File: config.mk
export PLATFORM = ihp-sg13g2
export DESIGN_NAME = key_tx_sched
export DESIGN_NICKNAME = d
export VERILOG_FILES = /design/src/rtl/key_uart_pkg.sv /design/src/rtl/rr_arbiter4.sv /design/src/rtl/key_tx_sched.sv
export SDC_FILE = /design/constraint.sdc
export NUM_CORES = 1
export LEC_CHECK = 0
export CAP_MARGIN = 15
export CORE_MARGIN = 20
export CORE_UTILIZATION = 60
export CTS_CLUSTER_DIAMETER = 120
export DETAILED_ROUTE_END_ITERATION = 8
export DONT_BUFFER_PORTS = 1
export GPL_ROUTABILITY_DRIVEN = 0
export GPL_TIMING_DRIVEN = 0
export HOLD_SLACK_MARGIN = 0.1
export PLACE_DENSITY_LB_ADDON = 0.05
export SYNTH_ARGS = -nofsm -noshare
export SYNTH_HDL_FRONTEND = slang
export SYNTH_SLANG_ARGS = --single-unit
File: constraint.sdc
create_clock -name clk -period 1.6 [get_ports clk]
set_clock_uncertainty 0.15 [all_clocks]
set_input_delay 0.24 -clock clk [delete_from_list [all_inputs] [get_ports clk]]
set_output_delay 0.24 -clock clk [all_outputs]
set_load 0.1 [all_outputs]
File: src/rtl/key_uart_pkg.sv
// Shared types and constants for the key-to-UART scheduler.
package key_uart_pkg;

    localparam int         NUM_KEYS = 4;
    localparam logic [7:0] LF_CHAR  = 8'h0A;

    typedef enum logic [2:0] {
        IDLE,
        REQ_KEY,
        WAIT_KEY,
        REQ_LF,
        WAIT_LF
    } state_t;

endpackage

File: src/rtl/rr_arbiter4.sv
// Combinational round-robin arbiter over four requesters.
// Search starts one past the last granted index and wraps.
module rr_arbiter4
    import key_uart_pkg::*;
(
    input  logic [NUM_KEYS-1:0] req,
    input  logic [1:0]          ptr,
    output logic [1:0]          gnt_idx,
    output logic                gnt_any
);

    logic [1:0] cand;

    // First pending requester found walking forward from ptr+1.
    always_comb begin
        gnt_idx = '0;
        gnt_any = 1'b0;
        cand    = '0;
        for (int k = 1; k <= NUM_KEYS; k++) begin
            cand = ptr + 2'(k);
            if (!gnt_any && req[cand]) begin
                gnt_idx = cand;
                gnt_any = 1'b1;
            end
        end
    end

endmodule

File: src/rtl/key_tx_sched.sv
// Key press scheduler feeding a single UART transmitter.
//
// state    | meaning
// ---------+----------------------------------------------------
// IDLE     | no frame in flight; grant the next pending key
// REQ_KEY  | waiting for tx_ready to launch the key character
// WAIT_KEY | key character on the line; waiting for tx_done
// REQ_LF   | waiting for tx_ready to launch the line feed
// WAIT_LF  | line feed on the line; waiting for tx_done
module key_tx_sched
    import key_uart_pkg::*;
#(
    parameter logic [7:0] CHAR_BASE = 8'h31,
    parameter bit         LF_EN     = 1'b1
) (
    input  logic                clk,
    input  logic                rst,
    input  logic [NUM_KEYS-1:0] key_in,
    input  logic                tx_ready,
    input  logic                tx_done,
    output logic                tx_start,
    output logic [7:0]          tx_data,
    output logic                tx_valid,
    output logic [NUM_KEYS-1:0] overrun
);

    state_t              state, state_nxt;
    logic [NUM_KEYS-1:0] key_d;
    logic [NUM_KEYS-1:0] pend;
    logic [NUM_KEYS-1:0] rise;
    logic [NUM_KEYS-1:0] pend_clr;
    logic [1:0]          ptr, ptr_nxt;
    logic [1:0]          gnt, gnt_nxt;
    logic [1:0]          arb_idx;
    logic                arb_any;
    logic                take;
    logic                start_nxt;
    logic [7:0]          data_nxt;
    logic                valid_nxt;

    assign rise     = key_in & ~key_d;
    assign pend_clr = take ? (NUM_KEYS'(1) << arb_idx) : '0;

    rr_arbiter4 u_arb (
        .req     (pend),
        .ptr     (ptr),
        .gnt_idx (arb_idx),
        .gnt_any (arb_any)
    );

    // Edge detect, pending flags and sticky overrun. A rise landing on the
    // grant cycle re-arms pend without counting as an overrun.
    always_ff @(posedge clk) begin
        if (rst) begin
            key_d   <= '0;
            pend    <= '0;
            overrun <= '0;
        end else begin
            key_d   <= key_in;
            pend    <= (pend & ~pend_clr) | rise;
            overrun <= overrun | (rise & pend & ~pend_clr);
        end
    end

    // State register and registered UART-facing outputs.
    always_ff @(posedge clk) begin
        if (rst) begin
            state    <= IDLE;
            ptr      <= 2'd3;
            gnt      <= '0;
            tx_start <= 1'b0;
            tx_data  <= 8'h00;
            tx_valid <= 1'b0;
        end else begin
            state    <= state_nxt;
            ptr      <= ptr_nxt;
            gnt      <= gnt_nxt;
            tx_start <= start_nxt;
            tx_data  <= data_nxt;
            tx_valid <= valid_nxt;
        end
    end

    // Next-state and next-output decode; tx_done only matters in WAIT_*.
    always_comb begin
        state_nxt = state;
        ptr_nxt   = ptr;
        gnt_nxt   = gnt;
        take      = 1'b0;
        start_nxt = 1'b0;
        data_nxt  = tx_data;
        valid_nxt = tx_valid;
        case (state)
            IDLE: begin
                if (arb_any) begin
                    take      = 1'b1;
                    gnt_nxt   = arb_idx;
                    ptr_nxt   = arb_idx;
                    valid_nxt = 1'b1;
                    state_nxt = REQ_KEY;
                end
            end
            REQ_KEY: begin
                if (tx_ready) begin
                    start_nxt = 1'b1;
                    data_nxt  = CHAR_BASE + {6'd0, gnt};
                    state_nxt = WAIT_KEY;
                end
            end
            WAIT_KEY: begin
                if (tx_done) begin
                    if (LF_EN) begin
                        state_nxt = REQ_LF;
                    end else begin
                        valid_nxt = 1'b0;
                        state_nxt = IDLE;
                    end
                end
            end
            REQ_LF: begin
                if (tx_ready) begin
                    start_nxt = 1'b1;
                    data_nxt  = LF_CHAR;
                    state_nxt = WAIT_LF;
                end
            end
            WAIT_LF: begin
                if (tx_done) begin
                    valid_nxt = 1'b0;
                    state_nxt = IDLE;
                end
            end
            default: begin
                valid_nxt = 1'b0;
                state_nxt = IDLE;
            end
        endcase
    end

endmodule

# Word level (Yosys, flattened, before mapping)
# Index checks and enable logic that the tools add are counted.
# word_totals
reg_bits	29
inputBits	8
word_cells	84
# classes
add_sub_neg	4
order_cmp	4
n_eq_ne	9
shift	1
muxes	32
n_bitwise	10
reduce_logical	15
# ops
operator	n
$and A4 B4 Y4	4
$mux W8	2
$pmux W8 S2	1
$mux W3	5
$pmux W3 S5	1
$mux W1	13
$lt A2 B3 Y1 const B	4
$ne A2 B2 Y1 const B	5
$bmux W1 S2	4
$mux W2	4
$not A4 Y4	2
$or A4 B4 Y4	2
$add A6 B2 Y7 const A	1
$eq A3 B2 Y1 const B	2
$reduce_and A3 Y1	2
$reduce_and A5 Y1	1
$add A2 B2 Y2 const B	2
$mux W4	1
$reduce_or A2 Y1	2
$shl A1 B2 Y4 const A	1
$eq A3 B1 Y1 const B	1
$eq A3 B3 Y1 const B	1
$logic_and A1 B1 Y1	3
$logic_not A1 Y1	3
other kinds (7)	8

# Longest topological paths before layout
# Gate-level depths: netlist (run 1).
# logic_depth
depth_word	19
ltp_mapped	6
ltp_nobuf	5

# Cells and area by module
# From an unflattened synthesis (run 1), not the netlist that was laid out.
# unflattened
hier_cells	138
area_unflattened_um2	2371.4
# modules_own_cells
module	instances	cells_each	area_each_um2	seq_area_each_um2
key_tx_sched	1	123	2222.6	1273.7
rr_arbiter4	1	15	148.7	0.0

# Least setup slack after synthesis (run 1)
# No wires, ideal clock.
# synth_path
path_kind	flip-flop to output port
start	register tx_data[4] (netlist name)
end	output port tx_data[5]
arrival_ps	870
required_ps	1210
path_slack_ps	340
stages_incl_launch_ff	2
n_path_buf	1
cell_sequence	dfrbpq_1 -> buf_1
# synth_lines
element	line	text
end, declared	key_tx_sched.sv:22	output logic [7:0] tx_data,

# Worst setup path in the final report (run 1)
# layout_path
start	register state[1]
end	register overrun[0]
# layout_via
elab_chain_cells	6
# layout_rtl
element	line	text
start, declared	key_tx_sched.sv:27	state_t state, state_nxt;
start signal, assigned	key_tx_sched.sv:75	state <= state_nxt;
$logic_not A3 Y1	key_tx_sched.sv:93	case (state)
$mux W1	key_tx_sched.sv:93	
$mux W4	key_tx_sched.sv:42	assign pend_clr = take ? (NUM_KEYS'(1) << arb_idx) : '0;
$not A4 Y4	key_tx_sched.sv:61	overrun <= overrun | (rise & pend & ~pend_clr);
$and A4 B4 Y4	key_tx_sched.sv:61	
$or A4 B4 Y4	key_tx_sched.sv:61	
end signal, assigned	key_tx_sched.sv:61	
end, declared	key_tx_sched.sv:24	output logic [NUM_KEYS-1:0] overrun
# No other way between the ends.
# A chain may end at the register's enable or synchronous reset.

==> results of run 1 <==
[cell families after synthesis]
kind of cell / after synthesis / share of synthesized area
other: 2 / 0.00628
flip-flops: 26 / 0.551
AND/OR/NAND/NOR: 58 / 0.226
XOR/XNOR: 2 / 0.0126
buffers and inverters: 18 / 0.0628
AO/OA/AOI/OAI: 35 / 0.141
[layout make-up]
type | instances | area, µm² | share of cell area
inverter | 10 | 54.4 | 0.0202
tie | 28 | 203 | 0.0753
buffer | 8 | 92.5 | 0.0343
clock buffer | 5 | 45.4 | 0.0168
sequential | 26 | 1270 | 0.472
multi-input combinational | 95 | 876 | 0.325
clock inverter | 2 | 10.9 | 0.00403
timing repair buffer | 11 | 143 | 0.0531
[power by group through the flow]
stage,Combinational (mW),Clock (mW),Sequential [mW]
floorplan,0.159,0,1.06
global placement,0.181,0,1.07
detailed placement,0.188,0,1.08
CTS,0.202,0.201,1.06
global route,0.227,0.226,1.06
finish,0.205,0.198,1.06
[registers in the layout, indices dropped and copies added (netlist names)]
signal / cells
key_d: 4
pend: 4
tx_valid: 1
tx_data: 5
state: 3
overrun: 4
tx_start: 1
gnt: 2
ptr: 2
[routing by layer]
| layer | global-route usage | vias up |
|---|---|---|
| Metal5 | 0 | - |
| Metal4 | 0 | 0 |
| Metal1 | - | 548 |
| Metal2 | 0.143 | 455 |
| Metal3 | 0.0813 | 33 |
[through the flow]
stage / power (mW) / hold WS, ns / setup slack (ns)
floorplan: 1.22 / 0.148 / 0.340
global placement: 1.25 / 0.162 / 0.292
detailed placement: 1.26 / 0.172 / 0.198
CTS: 1.46 / 0.106 / 0.0508
global route: 1.51 / 0.100 / 0.0519
finish: 1.46 / 0.102 / 0.128
[Yosys cell counts, drive strengths merged]
cell type and n:
dfrbpq 26, o21ai 17, a21oi 16, nor2 16, inv 10, nand2 9
buf 8, nor2b 8, nand2b 7, nor3 7, nand3 3, a21o 2
nor4 2, or2 2, and3 1, nand4 1, or3 1, or4 1
tiehi 1, tielo 1, xnor2 1, xor2 1
[path summary, 6_finish.rpt]
| check | end | start |
|---|---|---|
| setup reg to reg | overrun[0] | state[1] |
| hold / removal | state[0] | rst |
| setup / recovery | overrun[0] | state[1] |
| hold reg to reg | pend[2] | key_d[2] |
[repair_timing]
action | in CTS | in global routing
endpoints found under the hold margin | 16 | 0
gates resized for setup | 0 | 1
hold buffers | 7 | 0
endpoints found under the setup margin | 0 | 1
[worst max-delay path: stages (launching register included)]
cell and delay [ns]:
sg13g2_dfrbpq_1 0.21, sg13g2_buf_8 0.07, sg13g2_buf_1 0.14, sg13g2_nor4_2 0.31, sg13g2_o21ai_1 0.24, sg13g2_nor2_1 0.14
sg13g2_o21ai_1 0.09
==> results, run 1 <==
- Port buffering added 0 buffers.
- The worst slew margin relative to its limit is 0.817.
- The first-pass iteration count of the detailed router is 4.
- In the final layout, the share of cells above drive strength 1 is 0.0595.
- The number of antenna violations at the first check in global routing is 0.
- The run finished with clean final reports.
- The later pin in the worst-skew pair is clocked with a latency of 0.21 ns.
- The count of final hold-check violations is 0.
- The number of vias in the routed layout is 1036.
- The count of maximum capacitance violations is 0.
- Setup repair after global routing left no endpoint under its margin.
- The number of library cell types mapped by synthesis is 23.
- After detailed routing, the wire length on Metal2 is 2160 µm.
- The clock passes through at most 2 buffers.
- The count of nets left with antenna violations once routing finished came out at 0.
- The worst register-to-register path has a setup slack of 0.13 ns.
- For this run, the number of Yosys warnings is 1.
- The largest vdd supply drop is 3.43 mV.
- Of the post-synthesis cell area, the dominant cell type holds 0.551.
- The height of the die is 102 µm.
- The CTS tree is done.
- Setup violations remaining at the end of the flow were counted as 0.
- The root cell of the clock tree is sg13g2_buf_2.
- The number of non-filler instances in the completed layout is 185.
- The total half-perimeter wirelength after legalization and detailed placement is 2930 µm.
- The share of total power dissipated in the clock network is 0.135.
- The analysis attributes to net switching a power of 363 µW.
- The topmost layer with routed signal wires is Metal4.
- Wire segments on Metal3 add up to 1550 µm in the final route.
- Once layout is complete, the utilization of the core stands at 0.775.
- The total of fill cells in the finished design is 161.
- The floorplan die width is 102 µm.
- Once placement completed, the tool counted placed cells totaling 171.
- The number of buffers added by the clock tree synthesis step is 5.
- The wire length per cell after detailed routing is 20.9 µm.
- In the detailed route, the total length drawn on Metal4 is 149 µm.
- The die area is 0.0104 mm².
- The first routing iteration left 71 violations.
- The element type at the critical path end is a flip-flop.
- Measured in cells, the most critical reg-to-reg path has a length of 6.
- The initialized floorplan defines 15 standard-cell rows.
- For this configuration, the core starts out at a cell density of 0.663.
- Clock-pin slew was measured on the worst setup and hold paths at 0.08 ns.
- The kind of start point of the critical path is a flip-flop.
- The final layout contains 193 nets.
- In this run the worst hold path is classified as input port to flip-flop.
- The total cell area at the placement stage is 0.00253 mm².
- After floorplanning, the core was sized to cover 0.00348 mm².
- The tap cell count is 0.
- Of all nets on the critical path, the largest fanout is 8.
- The library cells used most frequently in the layout, excluding fill and tap cells, are sg13g2_dfrbpq_1 (26), sg13g2_tiehi (26), sg13g2_o21ai_1 (17), sg13g2_nor2_1 (16), sg13g2_a21oi_1 (16).
- The share of total power consumed by net switching is 0.249.
- The share of total power dissipated in combinational logic is 0.140.
- The clock net sink count is 26.
- The via count of the first global-routing pass is 1011.
- The remaining global-route overflow is 0.
- sg13g2_dfrbpq_1 takes more of the synthesized area than any other cell.
- In the routed design, unresolved DRC markers number 0.
- The final layout contains routed wiring with a total length of 3860 µm.
- The cell area after technology mapping is 0.00231 mm².
- The startpoint-to-endpoint class of the critical path is flip-flop to flip-flop.
- In the final timing run, aggregate negative setup slack is 0 ns.
- The finished cells cover 0.00270 mm².
- The smallest clock period supported by the final layout is computed as 1.47 ns.
- The worst hold path passes through 3 cells.
- The first-pass GRT wire length is 6210 µm.
- A synthesized cell averages 16.4 µm².
- 0 antenna diodes ended up in the layout.
- The number of buffers inserted to repair setup after CTS is 0.
- Synthesis produced 141 cells.
- The final worst-path cycle share is 0.920.
- The internal power contribution is 1.10 mW.
- The leakage power figure is 61.9 nW.
- The total count of max-transition violations in the final report is 0.
- The share of total power dissipated in sequential elements is 0.724.
- The average via count per standard cell is 5.60.
- Entering global routing, the biggest net connects 9 pins.
- By area the synthesized netlist is led by sg13g2_dfrbpq_1 (55%), sg13g2_o21ai_1 (6.7%), sg13g2_a21oi_1 (6.3%).
- The total of flip-flops plus latches after synthesis is 26.
- The global-route usage over all layers is 0.0540.
- The CTS H-tree depth is 2.
- For this run, the top clock speed supported by timing is 679 MHz.
- The number of max-fanout violations in the final report is 0.
- For the worst setup path, the data required time is 1.54 ns.
- The area added between synthesis and finish is 16.9%.
- The signal arrival time at the worst endpoint is 1.41 ns.
- Power spread over the standard cell area amounts to 541 mW/mm².
- The worst-margin pin slew is 0.458 ns.
- The sequential-to-total area share from yosys stat is 0.551.
- The I/O pin count is 22.
Note: power is estimated with default switching activity, not from simulation.
==> run 2: changes to the inputs <==
==> constraint.sdc (replaced) <==
create_clock -name clk -period 1.4 [get_ports clk]
set_clock_uncertainty 0.15 [all_clocks]
set_input_delay 0.21 -clock clk [delete_from_list [all_inputs] [get_ports clk]]
set_output_delay 0.21 -clock clk [all_outputs]
set_load 0.1 [all_outputs]
==> results, run 2 (synthesis gave the netlist of run 1 again) <==
- The run finished with clean final reports.
- The leakage power figure is 61.1 nW.
- The worst hold path depth is 5.
- Of the total power, combinational logic draws 0.150.
- The floorplan step set the die width to 102 µm.
- The worst slew margin relative to its limit is 0.818.
- The maximum number of pins on one net before global-route repair is 9.
- The quantity of I/O buffers inserted on ports is 0.
- The root cell of the clock tree is sg13g2_buf_2.
- The largest vdd supply drop is 4.95 mV.
- The count of maximum capacitance violations is 0.
- The critical path starts at pend[3].
- The register with the most flip-flops in the layout has 5 of them.
- The final worst-path cycle share is 0.945.
- The endpoint identified for the worst register-to-register timing path is overrun[3].
- Across every metal layer, demand over resource in global routing totals 0.0557.
- Across all layers, the routed design uses 1073 vias.
- The depth of the most critical reg-to-reg path is 5.
- In this run the critical register-to-register path is launched from pend[3].
- The die area is 0.0104 mm².
- The net count reported at finish is 197.
- During I/O placement, the number of pins put on the boundary was 22.
- The minimum setup slack among reg-to-reg paths is 0.08 ns.
- The total count of max-transition violations in the final report is 0.
- The critical hold path startpoint is tx_done.
- Of all nets on the critical path, the largest fanout is 7.
- After detailed routing, the number of vias per cell comes to 5.68.
- The power share of the clock group is 0.134.
- The power density normalized to cell area is 617 mW/mm².
- The min-delay analysis places its worst path in the category input port to flip-flop.
- The share of total power consumed by net switching is 0.251.
- The count of final hold-check violations is 0.
- The number of max-fanout violations in the final report is 0.
- The Metal3 routed wirelength is 1610 µm.
- The via count of the first global-routing pass is 1033.
- The number of antenna violations at the first check in global routing is 0.
- The total area inside the core boundary comes to 0.00348 mm².
- The detailed router finished its first iteration with 104 violations.
- The element type at the critical path end is a flip-flop.
- The number of inserted diodes is 0.
- The first detailed-routing pass took 4 iterations.
- After detailed routing, the wire length on Metal2 is 2260 µm.
- The CTS tree is done.
- In the layout the commonest cells are sg13g2_tiehi (26), sg13g2_dfrbpq_1 (25), sg13g2_o21ai_1 (17), sg13g2_nor2_1 (16), sg13g2_a21oi_1 (16).
- The floorplan has 15 rows.
- The achievable clock frequency is 756 MHz.
- The latest clock arrival within the worst-skew pair is 0.21 ns.
- The H-tree was split into 2 levels.
- The startpoint-to-endpoint class of the critical path is flip-flop to flip-flop.
- For the worst setup path, the data arrival time is 1.26 ns.
- The final number of setup-violating endpoints is 0.
- The internal power contribution is 1.26 mW.
- The clock passes through at most 2 buffers.
- The clock net sink count is 26.
- The first global-routing pass estimated 6340 µm of wire.
- The clock transition at the registers of the reported paths is 0.08 ns.
- Data on the critical path is required at its endpoint by 1.33 ns.
- The worst-margin pin slew is 0.456 ns.
- The switching component of the power is 425 µW.
- In the detailed route, the total length drawn on Metal4 is 194 µm.
- The tap cell count is 0.
- The remaining global-route overflow is 0.
- At the end of the flow the core is filled with cells to 0.786.
- In this run, CTS created clock tree buffers numbering 5.
- For the finished layout, the period the worst path requires is 1.32 ns.
- In the final timing run, aggregate negative setup slack is 0 ns.
- The count of nets left with antenna violations once routing finished came out at 0.
- For this run, design rule violations remaining after detail routing come to 0.
- The kind of start point of the critical path is a flip-flop.
- Setup repair after global routing left no endpoint under its margin.
- The final wirelength is 4060 µm.
- More flip-flops sit in one register than any other, and that register is tx_data.
- Measured along the y axis, the die boundary spans 102 µm.
- In the final layout, the share of cells above drive strength 1 is 0.0741.
- Final hold analysis gives a worst-case slack of 0.149 ns.
- After detailed routing, the average wire length per cell comes to 21.5 µm.
- The worst min-delay path endpoint is state[0].
- Leaving out fill and tap cells, the most frequent cell in the layout is sg13g2_tiehi.
- The sequential share of power is 0.716.
- For this configuration, the core starts out at a cell density of 0.663.
- The area added between synthesis and finish is 18.6%.
- Detailed placement finished with a half-perimeter wire length of 2930 µm.
==> run 2: cell types whose count changed in the layout (fill, tap and decap cells not counted) <==
cell	change
sg13g2_buf_1	+2
sg13g2_buf_2	+1
sg13g2_buf_4	+1
sg13g2_dfrbpq_1	-1
sg13g2_dfrbpq_2	+1
==> run 2: power groups by stage <==
stage,Combinational [mW],Clock (mW),Sequential (mW)
after global routing,0.277,0.262,1.21
after floorplan,0.181,0,1.21
after CTS,0.241,0.230,1.21
final,0.253,0.227,1.21
after detailed placement,0.215,0,1.23
after global placement,0.207,0,1.22
==> run 2: layout make-up <==
type                            instances  area [µm²]
Sequential cell                        26        1280
Multi-Input combinational cell         95         876
Timing Repair Buffer                   15         181
Clock inverter                          2        10.9
Buffer                                  8        92.5
Fill cell                             152         744
Tie cell                               28         203
Inverter                               10        54.4
Clock buffer                            5        45.4
==> run 2: routing by layer <==
| metal | track usage | vias up | share of wire |
|---|---|---|---|
| Metal5 | 0 | - | 0 |
| Metal4 | 0.00510 | 0 | 0.048 |
| Metal3 | 0.0823 | 38 | 0.40 |
| Metal2 | 0.144 | 479 | 0.56 |
| Metal1 | - | 556 | - |
==> run 2: worst max-delay path by stage <==
stage            endpoint  slack (ns)  depth (start not counted)
2_1_floorplan  tx_data[5]        0.17                          1
3_3_place_gp   overrun[1]        0.09                          5
3_5_place_dp      pend[1]      -0.002                          6
4_1_cts           pend[1]        0.01                          7
5_1_grt        overrun[3]       0.006                          5
6_report       overrun[3]        0.08                          5
==> run 2: worst max-delay path, cell delays in order, from the launching register on <==
cell and delay (ns):
sg13g2_dfrbpq_1 0.28, sg13g2_nor2b_1 0.20, sg13g2_nor3_1 0.09, sg13g2_or4_1 0.29
sg13g2_o21ai_1 0.13, sg13g2_a21oi_1 0.08
==> run 2: what timing repair did <==
| action | in CTS | in global routing |
|---|---|---|
| hold buffers | 7 | 0 |
| setup buffers | 2 | 2 |
| gates resized for setup | 2 | 1 |
| pin swaps | 0 | 3 |
| endpoints found under the setup margin | 5 | 9 |
| hold endpoints to repair | 21 | 0 |
==> run 2: stage by stage <==
step	setup WS (ns)	std cells	total power, mW	instance area (µm²)
after floorplan	0.170	167	1.40	2500
after global placement	0.0924	167	1.43	2500
after detailed placement	-0.00207	171	1.44	2530
after CTS	0.0123	187	1.68	2720
after global routing	0.00639	189	1.75	2740
final	0.0764	189	1.69	2740
==> run 3: changes to the inputs <==
--- a/config.mk
+++ b/config.mk
@@ -5,9 +5,10 @@
 export SDC_FILE = /design/constraint.sdc
 export NUM_CORES = 1
 export LEC_CHECK = 0
+export ABC_AREA = 1
 export CAP_MARGIN = 15
 export CORE_MARGIN = 20
-export CORE_UTILIZATION = 60
+export CORE_UTILIZATION = 61
 export CTS_CLUSTER_DIAMETER = 120
 export DETAILED_ROUTE_END_ITERATION = 8
 export DONT_BUFFER_PORTS = 1
==> results, run 3 <==
- The run finished, with violations left.
- The final reports fail on setup timing.
- Of the synthesized area, sequential elements account for 0.490.
- Counting along the longest clock path gives a buffer depth of 2.
- The total routed wire length on the Metal2 layer is 2580 µm.
- Pin placement for this block handled 22 I/O pins.
- The final number of setup-violating endpoints is 1.
- The first routing iteration left 55 violations.
- The startpoint-to-endpoint class of the critical path is flip-flop to flip-flop.
- The total count of max-transition violations in the final report came to 0.
- The initial utilization of the core area, before any placement, comes to 0.664.
- By instance count, the leading cell after synthesis is sg13g2_nor2_1.
- Along the worst hold path, the cell count comes to 4.
- The core box area is 0.00392 mm².
- The biggest fanout along the worst timing path is 8.
- The number of antenna violations at the first check in global routing came to 0.
- The post-synthesis cell type with the largest combined area is sg13g2_dfrbpq_1.
- The startpoint identified for the worst hold timing path is tx_done.
- The number of max-fanout violations in the final report is 0.
- The fraction of Metal4 tracks used by global routing is 0.
- The worst setup path is captured at a flip-flop.
- In the layout the commonest cells are sg13g2_nor2_1 (26), sg13g2_tiehi (26), sg13g2_inv_1 (24), sg13g2_dfrbpq_1 (23), sg13g2_nand2_1 (18).
- The average via count per standard cell is 5.45.
- The total overflow left after global routing is 0.
- Based on the critical path, the design can be clocked at up to 712 MHz.
- The final wirelength is 4640 µm.
- In the synthesized netlist, the cells that appear most often are sg13g2_nor2_1 (29), sg13g2_dfrbpq_1 (26), sg13g2_inv_1 (24).
- The area share of the largest cell type after synthesis is 0.490.
- The total negative slack is -0.00438 ns.
- In this run the horizontal extent of the chip is 105 µm.
- The most used flip-flop cell after synthesis is sg13g2_dfrbpq_1.
- The tree built by TritonCTS fans out to 26 sinks.
- At the worst endpoint, the required time is 1.34 ns.
- In the final design database the tool counted 239 nets.
- The fraction of layout cells with a size suffix above 1 is 0.216.
- The slack of the critical path is -0.00438 ns.
- The leakage power figure is 69.0 nW.
- Measured against its own limit, the worst slew margin works out to 0.823.
- The final critical delay including setup and external delays is 1.40 ns.
- The height of the die is 105 µm.
- The CTS tree is done.
- After detailed routing, the Metal3 layer carries 1840 µm of wire.
- Clock tree synthesis inserted a total of 5 buffers.
- The area added between synthesis and finish is 19.4%.
- The worst hold slack across all endpoints is 0.164 ns.
- The endpoint identified for the worst register-to-register timing path is overrun[2].
- For the pin with the worst max-slew slack, the measured transition is 0.444 ns.
- The routing usage on Metal2 is 0.167.
- Averaged over all synthesized cells, the footprint is 14.5 µm².
- The latest clock arrival within the worst-skew pair is 0.20 ns.
- Entering global routing, the biggest net connects 9 pins.
- In this run the register-to-register setup slack is -0.004 ns.
- The die area is 0.0111 mm².
- The routed length on Metal4 is 220 µm.
- The total power after layout is 2.57 mW.
- The wire length per cell after detailed routing is 20.1 µm.
- The initialized floorplan defines 16 standard-cell rows.
- The power density normalized to cell area is 829 mW/mm².
- After clock tree synthesis, the clock-pin slew on the worst setup and hold paths is 0.08 ns.
- Dividing the final minimum period by the clock period gives 1.00.
- In the global route stage, Metal3 resource usage came out at 0.0850.
- The count of final hold-check violations is 0.
- Summing every instance area after synthesis gives 0.00260 mm².
- For this run, the number of Yosys warnings is 1.
- The total of fill cells in the finished design is 164.
- More flip-flops sit in one register than any other, and that register is tx_data.
- Setup repair after global routing could not meet its margin everywhere.
- After synthesis the netlist holds a flip-flop and latch count of 26.
- The first-pass iteration count of the detailed router is 4.
- The number of inserted diodes is 0.
- The global routing's busiest layer is Metal2.
- The depth of the most critical reg-to-reg path is 12.
- The number of vias in the routed layout is 1260.
- The launch instance of the worst register-to-register path is ptr[0].
- The register with the most flip-flops in the layout has 5 of them.
- After detailed routing, the number of remaining DRC violations is 0.
- The root cell of the clock tree is sg13g2_buf_2.
- For hold timing, the worst endpoint is state[0].
- Max-cap violations in this run came to 0.
- The number of library cell types mapped by synthesis is 27.
- The quantity of I/O buffers inserted on ports is 0.
- The largest vdd supply drop is 5.48 mV.
- The tap cell count is 0.
- The H-tree was split into 2 levels.
- For the worst setup path, the data arrival time is 1.35 ns.
- After synthesis, the cell types taking the most area are sg13g2_dfrbpq_1 (49%), sg13g2_nor2_1 (8.1%), sg13g2_nand2_1 (6.4%).
- The count of antenna-violating nets left after detailed routing is 0.
- Once detailed placement completed, the half-perimeter wirelength came to 3380 µm.
- Synthesis handed over a netlist of 179 instances.
- The path type of the worst min-delay path is input port to flip-flop.
- The kind of start point of the critical path is a flip-flop.
- The via count of the first global-routing pass is 1184.
- In the global route stage, overall resource usage came out at 0.0601.
- The first-pass GRT wire length is 7240 µm.
[run 3: cell types whose count changed in the layout (fill, tap and decap cells not counted), sizes merged, moves of 3 or more]
| cell | previous run | this run |
|---|---|---|
| nor2 | 16 | 33 |
| nand3 | 3 | 6 |
| nand2 | 9 | 35 |
| o21ai | 17 | 8 |
| inv | 12 | 28 |
| nor2b | 8 | 3 |
| nand2b | 7 | 1 |
| buf | 21 | 24 |
[run 3: per-stage QoR]
step | util | setup slack, ns | instances | area (µm²)
3_3_place_gp | 0.712 | 0.0224 | 205 | 2790
2_1_floorplan | - | 0.144 | 205 | 2790
6_report | 0.793 | -0.00438 | 231 | 3110
4_1_cts | 0.775 | 0.0179 | 228 | 3040
5_1_grt | 0.793 | -0.101 | 231 | 3110
3_5_place_dp | 0.718 | -0.293 | 208 | 2810
[run 3: critical path, cell delays in order (launching register included)]
cell	delay, ns
sg13g2_dfrbpq_2	0.23
sg13g2_buf_16	0.09
sg13g2_inv_8	0.03
sg13g2_nand2_2	0.03
sg13g2_nand2_2	0.09
sg13g2_nand2_2	0.05
sg13g2_nand2_2	0.09
sg13g2_nor4_2	0.17
sg13g2_nor2_2	0.07
sg13g2_nor2b_2	0.08
sg13g2_nand2_1	0.10
sg13g2_nand3_1	0.06
sg13g2_a21oi_1	0.06
[run 3: final cells by class]
cell class	count	area, µm²	area share
Tie cell	28	203	0.0654
Multi-Input combinational cell	118	1110	0.357
Inverter	26	163	0.0526
Clock buffer	5	45.4	0.0146
Buffer	6	45.4	0.0146
Sequential cell	26	1280	0.412
Clock inverter	2	10.9	0.00350
Timing Repair Buffer	20	249	0.0800
[run 3: logic make-up (layout without fill, tap and decap cells)]
family | after synthesis | count (layout) | share of synthesized area
simple gates | 90 | 90 | 0.303
buf+inv | 33 | 59 | 0.0955
compound gates | 26 | 26 | 0.0948
flops | 26 | 26 | 0.490
other cells | 2 | 28 | 0.00558
xor+xnor | 2 | 2 | 0.0112
[run 3: worst max-delay path by stage]
| stage | from | end | slack [ns] |
|---|---|---|---|
| CTS | ptr[0] | overrun[0] | 0.02 |
| floorplan | ptr[0] | overrun[0] | 0.14 |
| global route | ptr[0] | overrun[0] | -0.10 |
| detailed placement | ptr[0] | overrun[0] | -0.29 |
| global placement | ptr[0] | overrun[1] | 0.02 |
| finish | ptr[0] | overrun[2] | -0.004 |
[run 3: power by group]
group	switching (mW)	internal [mW]	total, mW
registers	0.274	1.19	1.46
clock network	0.154	0.0764	0.231
logic	0.528	0.353	0.881
total	0.957	1.62	2.57
[run 3: metal layers]
metal	up-vias	part of all wire
Metal3	52	0.40
Metal2	556	0.56
Metal4	0	0.047
Metal5	-	0
Metal1	652	-
[run 3: repair_timing]
| action | 4_1_cts | 5_1_grt |
|---|---|---|
| hold buffers | 7 | 0 |
| gates cloned | 0 | 0 |
| pin swaps | 5 | 12 |
| hold endpoints to repair | 17 | 0 |
| setup endpoints to repair | 16 | 12 |
| resized for setup | 9 | 13 |
| setup buffers | 7 | 4 |
